File: src/rtl/mem_bus_arb.sv
// mem_bus_arb: IC/DC arbiter for the shared proc2mem port, with a 16-entry tag-ownership table.
// Define MEM_ARB_RR_EN for round-robin IDLE contention; otherwise the dcache has fixed priority.
`ifndef XLEN
`define XLEN 32
`endif

package mem_bus_arb_pkg;
  typedef enum logic [1:0] {BUS_NONE = 2'h0, BUS_LOAD = 2'h1, BUS_STORE = 2'h2} BUS_COMMAND;
  typedef enum logic [1:0] {BYTE = 2'h0, HALF = 2'h1, WORD = 2'h2, DOUBLE = 2'h3} MEM_SIZE;
endpackage

module mem_bus_arb
  import mem_bus_arb_pkg::*;
#(
  parameter int MAX_BURST = 4
) (
  input  logic              clk,
  input  logic              rst,
  input  BUS_COMMAND        ic_command,
  input  logic [`XLEN-1:0]  ic_addr,
  input  MEM_SIZE           ic_size,
  output logic [3:0]        ic_response,
  output logic [63:0]       ic_data,
  output logic [3:0]        ic_tag,
  input  BUS_COMMAND        dc_command,
  input  logic [`XLEN-1:0]  dc_addr,
  input  MEM_SIZE           dc_size,
  input  logic [63:0]       dc_wdata,
  output logic [3:0]        dc_response,
  output logic [63:0]       dc_data,
  output logic [3:0]        dc_tag,
  output BUS_COMMAND        proc2mem_command,
  output logic [`XLEN-1:0]  proc2mem_addr,
  output MEM_SIZE           proc2mem_size,
  output logic [63:0]       proc2mem_data,
  input  logic [3:0]        mem2proc_response,
  input  logic [63:0]       mem2proc_data,
  input  logic [3:0]        mem2proc_tag
);
  localparam int CW = $clog2(MAX_BURST + 1);

  typedef enum logic [1:0] {S_IDLE, S_OWN_IC, S_OWN_DC} state_t;
  typedef enum logic {SIDE_IC = 1'b0, SIDE_DC = 1'b1} side_t;

  state_t        state, state_nxt;
  logic [CW-1:0] burst_cnt, burst_nxt;
  side_t         last_win, last_nxt;

  logic  ic_act, dc_act;
  side_t idle_pick, win;
  logic  win_vld, cont, grant_ic, grant_dc;

  logic [15:0] tbl_valid;
  logic [15:0] tbl_owner;  // 1 = dcache
  logic        ret_hit, tbl_set;

  assign ic_act = (ic_command != BUS_NONE);
  assign dc_act = (dc_command != BUS_NONE);

  // Winner when no current owner keeps the bus.
  always_comb begin
    idle_pick = (ic_act && !dc_act) ? SIDE_IC : SIDE_DC;
`ifdef MEM_ARB_RR_EN
    if (ic_act && dc_act) idle_pick = (last_win == SIDE_IC) ? SIDE_DC : SIDE_IC;
`endif
  end

  // NOTE: NBAs make every flop sample pre-edge values, independent of block ordering.
  always_ff @(posedge clk) begin
    if (rst) begin
      state     <= S_IDLE;
      burst_cnt <= '0;
      last_win  <= SIDE_IC;
    end else begin
      state     <= state_nxt;
      burst_cnt <= burst_nxt;
      last_win  <= last_nxt;
    end
  end

  always_comb begin
    // NOTE: every variable gets a default first so no path through this block infers a latch.
    win_vld   = ic_act || dc_act;
    win       = idle_pick;
    cont      = 1'b0;
    state_nxt = S_IDLE;
    burst_nxt = burst_cnt;
    last_nxt  = last_win;
    case (state)
      S_OWN_IC: if (ic_act) begin
        cont = (burst_cnt < CW'(MAX_BURST)) || !dc_act;
        win  = cont ? SIDE_IC : SIDE_DC;
      end
      S_OWN_DC: if (dc_act) begin
        cont = (burst_cnt < CW'(MAX_BURST)) || !ic_act;
        win  = cont ? SIDE_DC : SIDE_IC;
      end
      default: ;
    endcase
    if (rst) win_vld = 1'b0;
    if (win_vld) begin
      state_nxt = (win == SIDE_IC) ? S_OWN_IC : S_OWN_DC;
      last_nxt  = win;
      if (!cont)                              burst_nxt = CW'(1);
      else if (burst_cnt < CW'(MAX_BURST))    burst_nxt = burst_cnt + CW'(1);
    end
    grant_ic = win_vld && (win == SIDE_IC);
    grant_dc = win_vld && (win == SIDE_DC);
  end

  assign ret_hit = !rst && (mem2proc_tag != 4'd0) && tbl_valid[mem2proc_tag];

  always_comb begin
    proc2mem_command = BUS_NONE;
    proc2mem_addr    = '0;
    proc2mem_size    = DOUBLE;
    proc2mem_data    = '0;
    ic_response      = '0;
    dc_response      = '0;
    if (grant_ic) begin
      proc2mem_command = ic_command;
      proc2mem_addr    = ic_addr;
      proc2mem_size    = ic_size;
      ic_response      = mem2proc_response;
    end else if (grant_dc) begin
      proc2mem_command = dc_command;
      proc2mem_addr    = dc_addr;
      proc2mem_size    = dc_size;
      proc2mem_data    = dc_wdata;
      dc_response      = mem2proc_response;
    end
    ic_tag  = '0;
    ic_data = '0;
    dc_tag  = '0;
    dc_data = '0;
    if (ret_hit) begin
      if (tbl_owner[mem2proc_tag]) begin
        dc_tag  = mem2proc_tag;
        dc_data = mem2proc_data;
      end else begin
        ic_tag  = mem2proc_tag;
        ic_data = mem2proc_data;
      end
    end
  end

  assign tbl_set = (proc2mem_command == BUS_LOAD) && (mem2proc_response != 4'd0);

  // NOTE: the table is only 32 flops, so it is reset like ordinary state; tags issued before reset are dropped.
  always_ff @(posedge clk) begin
    if (rst) begin
      tbl_valid <= '0;
      tbl_owner <= '0;
    end else begin
      if (ret_hit) tbl_valid[mem2proc_tag] <= 1'b0;
      // Placed after the clear so a same-cycle reissue of the returning tag keeps it valid.
      if (tbl_set) begin
        tbl_valid[mem2proc_response] <= 1'b1;
        tbl_owner[mem2proc_response] <= grant_dc;
      end
    end
  end

endmodule

File: config.mk
export PLATFORM = asap7
export DESIGN_NAME = mem_bus_arb
export DESIGN_NICKNAME = d
export VERILOG_FILES = /design/src/rtl/mem_bus_arb.sv
export SDC_FILE = /design/constraint.sdc
export NUM_CORES = 1
export LEC_CHECK = 0
export BUFFER_PORTS_ARGS = -buffer_cell BUFx2_ASAP7_75t_R
export CAP_MARGIN = 20
export CORE_MARGIN = 2
export CORE_UTILIZATION = 30
export CORNER = TC
export DETAILED_ROUTE_END_ITERATION = 8
export GPL_ROUTABILITY_DRIVEN = 0
export PLACE_DENSITY = 0.66
export SLEW_MARGIN = 15
export SYNTH_ARGS = -nofsm -noshare
export SYNTH_HDL_FRONTEND = slang
export SYNTH_SLANG_ARGS = --single-unit
File: constraint.sdc
# times in ps, capacitances in fF
create_clock -name clk -period 350 [get_ports clk]
set_clock_uncertainty 10 [all_clocks]
set_input_delay 17.5 -clock clk [delete_from_list [all_inputs] [get_ports clk]]
set_output_delay 17.5 -clock clk [all_outputs]
set_load 5 [all_outputs]
; Yosys cells after proc, flatten, opt, wreduce, memory -nomap -nowiden
; Cells that the tools add are included.
[classes]
mux = 44
n_eq_ne = 4
reduce_logical = 20
bitwise_logic = 5
n_addsub = 1
magnitude_cmp = 5
[op_table]
columns = cell, count
row1 = 64-bit two-way mux, 6
row2 = 32-bit two-way mux, 2
row3 = 16-bit two-way mux, 3
row4 = 4-bit two-way mux, 7
row5 = 16-bit AND, 1
row6 = 16-bit bitwise mux, 1
row7 = 16-bit inverter, 1
row8 = 16-bit OR, 1
row9 = 1-bit two-way mux, 12
row10 = 4-bit by 5-bit less-than comparator with 1-bit output (second input constant), 2
row11 = 2-bit two-way mux, 5
row12 = 1-bit binary-select mux with 4-bit select, 2
row13 = 1-bit demux with 4-bit select, 2
row14 = 4-bit by 1-bit >= comparator with 1-bit output (second input constant), 2
row15 = 1-bit logical AND, 8
row16 = 4-bit nonzero test, 2
row17 = 3-bit two-way mux, 2
row18 = 2-bit by 1-bit equality test with 1-bit output (second input constant), 2
row19 = 1-bit case mux with 2 select lines, 2
row20 = 2-bit nonzero test, 2
row21 = 3-bit by 1-bit adder with 3-bit output (second input constant), 1
row22 = 1-bit logical NOT, 3
row23 = 1-bit logical OR, 3
row24 = 3-bit less-than comparator (second input constant), 1
row25 = 5 further kinds, 6
[totals]
register_bits = 37
wordCells = 83
out_inout_bits = 244
in_bits = 210

; Logic depth before layout (Yosys ltp)
; Gate-level depths: netlist of run 1.
[logic_depth]
word_depth = 12
mapped_depth = 10
depth_no_buf = 7

; Worst setup path before layout of run 1
; OpenSTA, ideal clock, no wires.
[synth_timing]
path_kind = register to output
start = register burst_cnt[2]
end = output port proc2mem_addr[10]
setup_slack_ps = 22.1
t_required_ps = 322.5
path_stages_with_launch = 10
arrival_time_ps = 300.4
n_path_buf = 3
path_cell_list = DFFHQNx1 > INVx2 > OR3x1 > AO32x1 > BUFx3 > NAND2x1 > INVx1 > BUFx3 > BUFx2 > AO22x1
[synth_via]
elab_chain_cells = 8
word_cells_on_any_way = 13
classes_between = order compare (1) / mux (7) / bitwise (1) / reduce/logical (4)
[synth_rtl]
columns = item, line
row1 = from (decl), 46  ; logic [CW-1:0] burst_cnt, burst_nxt;
row2 = from (signal assigned), 76  ; burst_cnt <= burst_nxt;
row3 = 3-bit less-than comparator *, "91, 95"
row4 = "1-bit logical OR, on equally long branches", "95, 91"
row5 = "1-bit two-way mux, on equally long branches", "96, 92"
row6 = "1-bit two-way mux, on equally long branches", "94, 90"
row7 = 1-bit case mux with 2 select lines *, 89  ; case (state)
row8 = 1-bit logical AND or 1-bit inverter (tied branches), "108, 107"
row9 = 32-bit two-way mux or 1-bit logical AND (tied branches), "125, 107"
row10 = 32-bit two-way mux *, 120  ; if (grant_ic) begin
row11 = to (decl), 33  ; output logic [`XLEN-1:0] proc2mem_addr,
; Mark *: on every way between the ends. The rest lies on a longest branch, timed or not.

; Final worst setup path of run 1
[layout_timing]
start = register tbl_valid[15]
end = output port dc_data[29]
[layout_via]
elab_chain_cells = 4
[layout_rtl]
columns = item, line
row1 = from (decl), 53  ; logic [15:0] tbl_valid;
row2 = from (signal assigned), 152  ; tbl_valid <= '0;
row3 = "from (signal, indexed assignment)", 155  ; if (ret_hit) tbl_valid[mem2proc_tag] <= 1'b0;
row4 = "from (signal, indexed assignment)", 158  ; tbl_valid[mem2proc_response] <= 1'b1;
row5 = 1-bit binary-select mux with 4-bit select, 111  ; assign ret_hit = !rst && (mem2proc_tag != 4'd0) && tbl_valid[mem2proc_tag];
row6 = 1-bit two-way mux (not written as such), 111
row7 = 1-bit logical AND, 111
row8 = 64-bit two-way mux, 136  ; if (ret_hit) begin
row9 = to (decl), 30  ; output logic [63:0] dc_data,
; No other way between the ends. The select of a mux whose other input is x is not followed.

==> results.yml, run 1 <==
critical_path:
  cp_max_fo: 23
  critPathCaptureType: "output pin"
  worstPathArrival_ps: 355
  worstSetupPathType: "reg2out"
  max_stage_delay_ps: 62
  worstPathRequired_ps: 323
  worstReg2RegEnd: "tbl_owner[1]"
  startpoint: "tbl_valid[15]"
  crit_path_top_delay_cell: "DFFHQNx1"
  crit_end: "dc_data[29]"
  reg2reg_depth: 10
  cp_cell_sequence: "NAND2x1 -> OA211x2 -> OR3x1 -> AO33x2 -> AND4x2 -> BUFx6f -> AND2x2 -> BUFx2"
  regToRegSetupSlack_ps: 0.4
  critPathLaunchType: "register"
  reg2reg_from: "state[0]"
timing:
  hold_viol: 0
  fmax_mhz: 2620
  whs_ps: 2.90
  fin_crit_ps: 382
  timing.setup.tns_ps: -4507
  relSlewSlack_pct: 56.7
  rsz0062_at_grt: "yes"
  finalSetupViolCount: 234
  maxSlewViolCount: 0
  tightest_slew_ps: 138
  post-route-period-util_pct: 109
  worst_slack_ps: -32.2
global_route:
  gr-total-overflow: 0
  grt_start_max_net_pins: 72
  grt_pass1_vias: 6708
  grt_pass1_wl_um: 4190
  grt_usage_pct: 9.72
final_layout:
  drive_gt1_share_pct: 71.6
  area_growth_pct: 73.5
  fin_nets: 1233
  n_antenna_cell: 0
  design_area_um2: 109
  utilization_pct: 53.9
  stdcell_count: 1128
synth:
  synthTopCellsByArea: "DFFHQNx1 16%, AND2x2 15%, AND3x1 11%, AND2x4 9.3%, AO22x1 6.7%"
  syn_area_per_cell_um2: 0.111
  syn_nets: 772
  syn-cell-area_um2: 62.7
  yosysUniqueCellTypes: 33
  ys_warn_count: 1
  netlist_top_cells_count: "111 x AND2x2, 79 x AND3x1, 40 x AND2x4, 38 x BUFx2, 35 x DFFHQNx1"
  ys.flop_type: "DFFHQNx1"
  synth_top_area_cell: "DFFHQNx1"
  yosysMostFrequentCell: "AND2x2"
  ys_ff_latch: 35
  synthCells: 562
  ys_async_sr_fraction_pct: 0
  synth.top_cell.area_share_pct: 16.3
  ys_seq_area_share_pct: 16.3
routing:
  vias: 7358
  wl_um: 3060
  routedWlPerCell_um: 2.71
  first_pass_iters: 4
  routed_via_density: 6.52
  drc: 0
  drt-initial-drc-count: 165
  postRouteAntennaNets: 0
floorplan:
  die_area_um2: 340
  ios: 454
  start_util_pct: 31.1
  fp.dieW_um: 18.5
  core_um2: 202
  fp.dieH_um: 18.5
  std_cell_rows: 52
placement:
  preCtsSetupSlack_ps: 10.5
  dp_hpwl_um: 2500
  port_buffers: 453
  place_area_um2: 95.1
  dp.cells: 1083
clocking:
  path_clk_slew_ps: 23
  clockRootBuffer: "BUFx4"
  clock_latency_ps: 55
  htree_levels: 2
  cts_tree: "built"
  cts_buffers: 5
  cts_buffer_depth: 2
  clock-sinks: 35
power_and_ir_drop:
  vdd_ir_drop_max_mv: 1.43
  power_density_nw_per_um2: 5060
  leakagePower_nw: 133
  p_total_mw: 0.550
worst_hold_path:
  hold_path_class: "in2reg"
outcome:
  status: "finished with violations"
  violations: "negative setup slack"
flow_run:
  drv_cap: 0
-- worst max-delay path: cells and delay by family (launching register included) --
family / cells / cell delay (ps)
DFF: 1 / 62
AOI/OAI and AO/OA: 2 / 80
buffers and inverters: 2 / 57
and+or+nand+nor: 4 / 94
-- final cells by class --
type / instances / area (um2)
clock inverter: 1 / 0.0729
sequential: 35 / 10.2
inverter: 34 / 1.56
clock buffer: 7 / 0.831
timing repair buffer: 507 / 46.7
tap: 104 / 3.03
multi-input combinational: 440 / 46.3
fill: 992 / 93.0
-- registers in the layout (all words and copies together), names as in the netlist --
signal,flops
tbl_owner,15
state,2
burst_cnt,3
tbl_valid,15
-- where the power goes --
group | switching, mW | internal (mW) | leakage (nW)
Combinational | 0.177 | 0.164 | 124
Sequential | 0.00163 | 0.121 | 7.69
Clock | 0.0413 | 0.0441 | 1.12
Total | 0.220 | 0.329 | 133
-- cell families (layout without fill, tap and decap cells) --
kind of cell | Yosys count | count (layout) | share of synthesized area (%)
simple gates | 317 | 319 | 48.8
compound gates | 121 | 121 | 23.3
buf+inv | 89 | 549 | 11.6
flops | 35 | 35 | 16.3
-- worst min path at each step --
stage	start	end	slack, ps	cells past startpoint
3_5_place_dp	tbl_owner[12]	tbl_owner[12]	50	1
5_1_grt	mem2proc_response[0]	tbl_valid[4]	3	3
3_3_place_gp	tbl_owner[8]	tbl_owner[8]	48	1
6_report	mem2proc_response[0]	tbl_valid[4]	3	3
4_1_cts	mem2proc_response[0]	tbl_valid[4]	2	3
2_1_floorplan	rst	burst_cnt[1]	33	2
-- placed cells by master, fill, tap and decap left out, drive strengths merged --
cell and instances:
BUF 514, AND2 153, AND3 79, DFFHQN 35, INV 35, AO22 32
AO21 24, NAND2 24, NOR2 18, OR3 17, AOI21 16, OA211 15
OA21 13, AND4 9, AND5 7, AOI211 7, OR4 6, OR2 4
OA22 4, OA33 2, OAI21 2, OR5 2, AO32 2, OA31 1
AO33 1, AO31 1, AOI221 1
-- metal layers --
metal	track usage [%]	up-vias	wire (um)
M7	0	-	0
M6	0	0	0
M5	3.58	0	180
M4	12.3	139	733
M3	14.7	741	1120
M2	18.4	3609	1020
M1	-	2869	-
-- what timing repair did --
action                                  in CTS  in global routing
endpoints found under the setup margin     240                240
gates resized for setup                    214                133
cloned                                       6                  8
setup buffers                                9                 16
hold buffers                                 0                  0
pin swaps                                    2                  8
(Power assumes the default switching activity.)
==> run 2: changes to the inputs <==
==> constraint.sdc (replaced) <==
# times in ps, capacitances in fF
create_clock -name clk -period 480 [get_ports clk]
set_clock_uncertainty 10 [all_clocks]
set_input_delay 24 -clock clk [delete_from_list [all_inputs] [get_ports clk]]
set_output_delay 24 -clock clk [all_outputs]
set_load 5 [all_outputs]
==> run 2 against run 1 <==
Compared with the run above:
- the flow now finishes without violations
- worst hold slack improved by 6.6 ps
- first-iteration DRC count decreased by 0.61%
- via count shrank 5.2%
- combinational power is 40% lower
- final cell count decreased by 4.2%
- clock-buffer cell count unchanged
- critical path depth is 1 lower
- sequential power is 27% lower
- largest cell class is now multi-input gates
==> results.yml, run 2 (synthesized netlist as in run 1, its figures left out) <==
outcome:
  status: "finished clean"
global_route:
  grtUsagem2_pct: 17.4
  grt_pass1_wl_um: 3960
  use_m3_pct: 13.5
  gr-total-overflow: 0
  busiest_layer: "M2"
  grt_start_max_net_pins: 76
  grt_pass1_vias: 6410
  grtUsagem4_pct: 11.9
  grt_usage_pct: 9.15
clocking:
  clockRootBuffer: "BUFx4"
  htree_levels: 2
  path_clk_slew_ps: 22
  cts_tree: "built"
  clock_latency_ps: 55
  cts_buffer_depth: 2
  cts_buffers: 5
  clock-sinks: 35
flow_run:
  drv_cap: 0
floorplan:
  fp.dieW_um: 18.5
  fp.dieH_um: 18.5
  die_area_um2: 340
  core_um2: 202
  ios: 454
  std_cell_rows: 52
  start_util_pct: 31.1
routing:
  routedWlPerCell_um: 2.59
  postRouteAntennaNets: 0
  routed_via_density: 6.45
  vias: 6972
  first_pass_iters: 5
  wl_um: 2800
  drt-initial-drc-count: 164
  drc: 0
final_layout:
  drive_gt1_share_pct: 68.2
  largestRegisters: "tbl_owner x15, tbl_valid x15, burst_cnt x3"
  utilization_pct: 47.0
  final_cell_mix: "454 x BUFx2, 111 x AND2x2, 79 x AND3x1"
  area_growth_pct: 51.3
  layout_commonest_cell: "BUFx2"
  fin_nets: 1186
  n_antenna_cell: 0
power_and_ir_drop:
  p_total_mw: 0.356
  leakagePower_nw: 101
  power_density_nw_per_um2: 3760
  vdd_ir_drop_max_mv: 1.03
critical_path:
  critPathLaunchType: "register"
  reg2reg_depth: 8
  critPathCaptureType: "output pin"
  crit_path_top_delay_cell: "DFFHQNx1"
  max_stage_delay_ps: 78
  worstPathRequired_ps: 446
  worstPathArrival_ps: 399
  cp_max_fo: 34
  worstSetupPathType: "reg2out"
  cp_cell_sequence: "INVx2 -> OR3x1 -> AO32x2 -> NAND2x1 -> INVx1 -> AO22x1 -> BUFx2"
timing:
  fmax_mhz: 2310
  post-route-period-util_pct: 90.1
  rsz0062_at_grt: "no"
  maxSlewViolCount: 0
  fin_crit_ps: 433
  hold_viol: 0
  finalSetupViolCount: 0
  tightest_slew_ps: 190
  timing.setup.tns_ps: 0
  relSlewSlack_pct: 40.7
placement:
  dp_hpwl_um: 2460
  port_buffers: 453
worst_hold_path:
  hold_path_class: "in2reg"
  hold_depth: 3
-- run 2: final timing paths --
path / start / end / slack, ps
worst min register to register: tbl_owner[8] / tbl_owner[8] / 48
worst min-delay path: mem2proc_response[0] / tbl_valid[4] / 9
worst max register to register: burst_cnt[2] / tbl_owner[1] / 92
worst max-delay path: burst_cnt[2] / proc2mem_addr[19] / 48
-- run 2: through the flow --
stage	hold slack (ps)	setup slack, ps	cell area (um2)	cells
finish	9.47	47.5	94.8	1081
global route	11.0	35.3	94.8	1081
CTS	8.64	51.2	94.8	1081
detailed placement	48.3	77.9	93.8	1072
global placement	48.4	79.1	93.8	1072
floorplan	39.5	146	62.7	562
-- run 2: cell type report --
class	count	area (um2)
clock buffers	7	0.831
clock inverters	1	0.0729
fillers	1077	107
inverters	34	1.52
repair buffers	462	34.0
multi-input cells	438	45.2
well taps	104	3.03
flip-flops and latches	35	10.2
-- run 2: critical path: cells and delay by family, from the launching register on --
family                 cells  cell delay (ps)
AOI/OAI and AO/OA          2               90
DFF                        1               78
and+or+nand+nor            2               50
buffers and inverters      3              115
-- run 2: metal layers --
layer | routed length (um) | vias up
M1 | - | 2773
M2 | 972 | 3374
M3 | 951 | 691
M4 | 708 | 134
M5 | 167 | 0
M6 | 0 | 0
M7 | 0 | -
-- run 2: report_power, final --
group / total (mW) / internal [mW] / switching, mW
Combinational: 0.204 / 0.0853 / 0.119
Clock: 0.0627 / 0.0322 / 0.0305
Sequential: 0.0893 / 0.0879 / 0.00137
Total: 0.356 / 0.205 / 0.151
-- run 2: repair_timing --
action	4_1_cts	5_1_grt
setup buffers	0	0
resized for setup	0	0
hold buffers	1	0
endpoints found under the hold margin	6	0
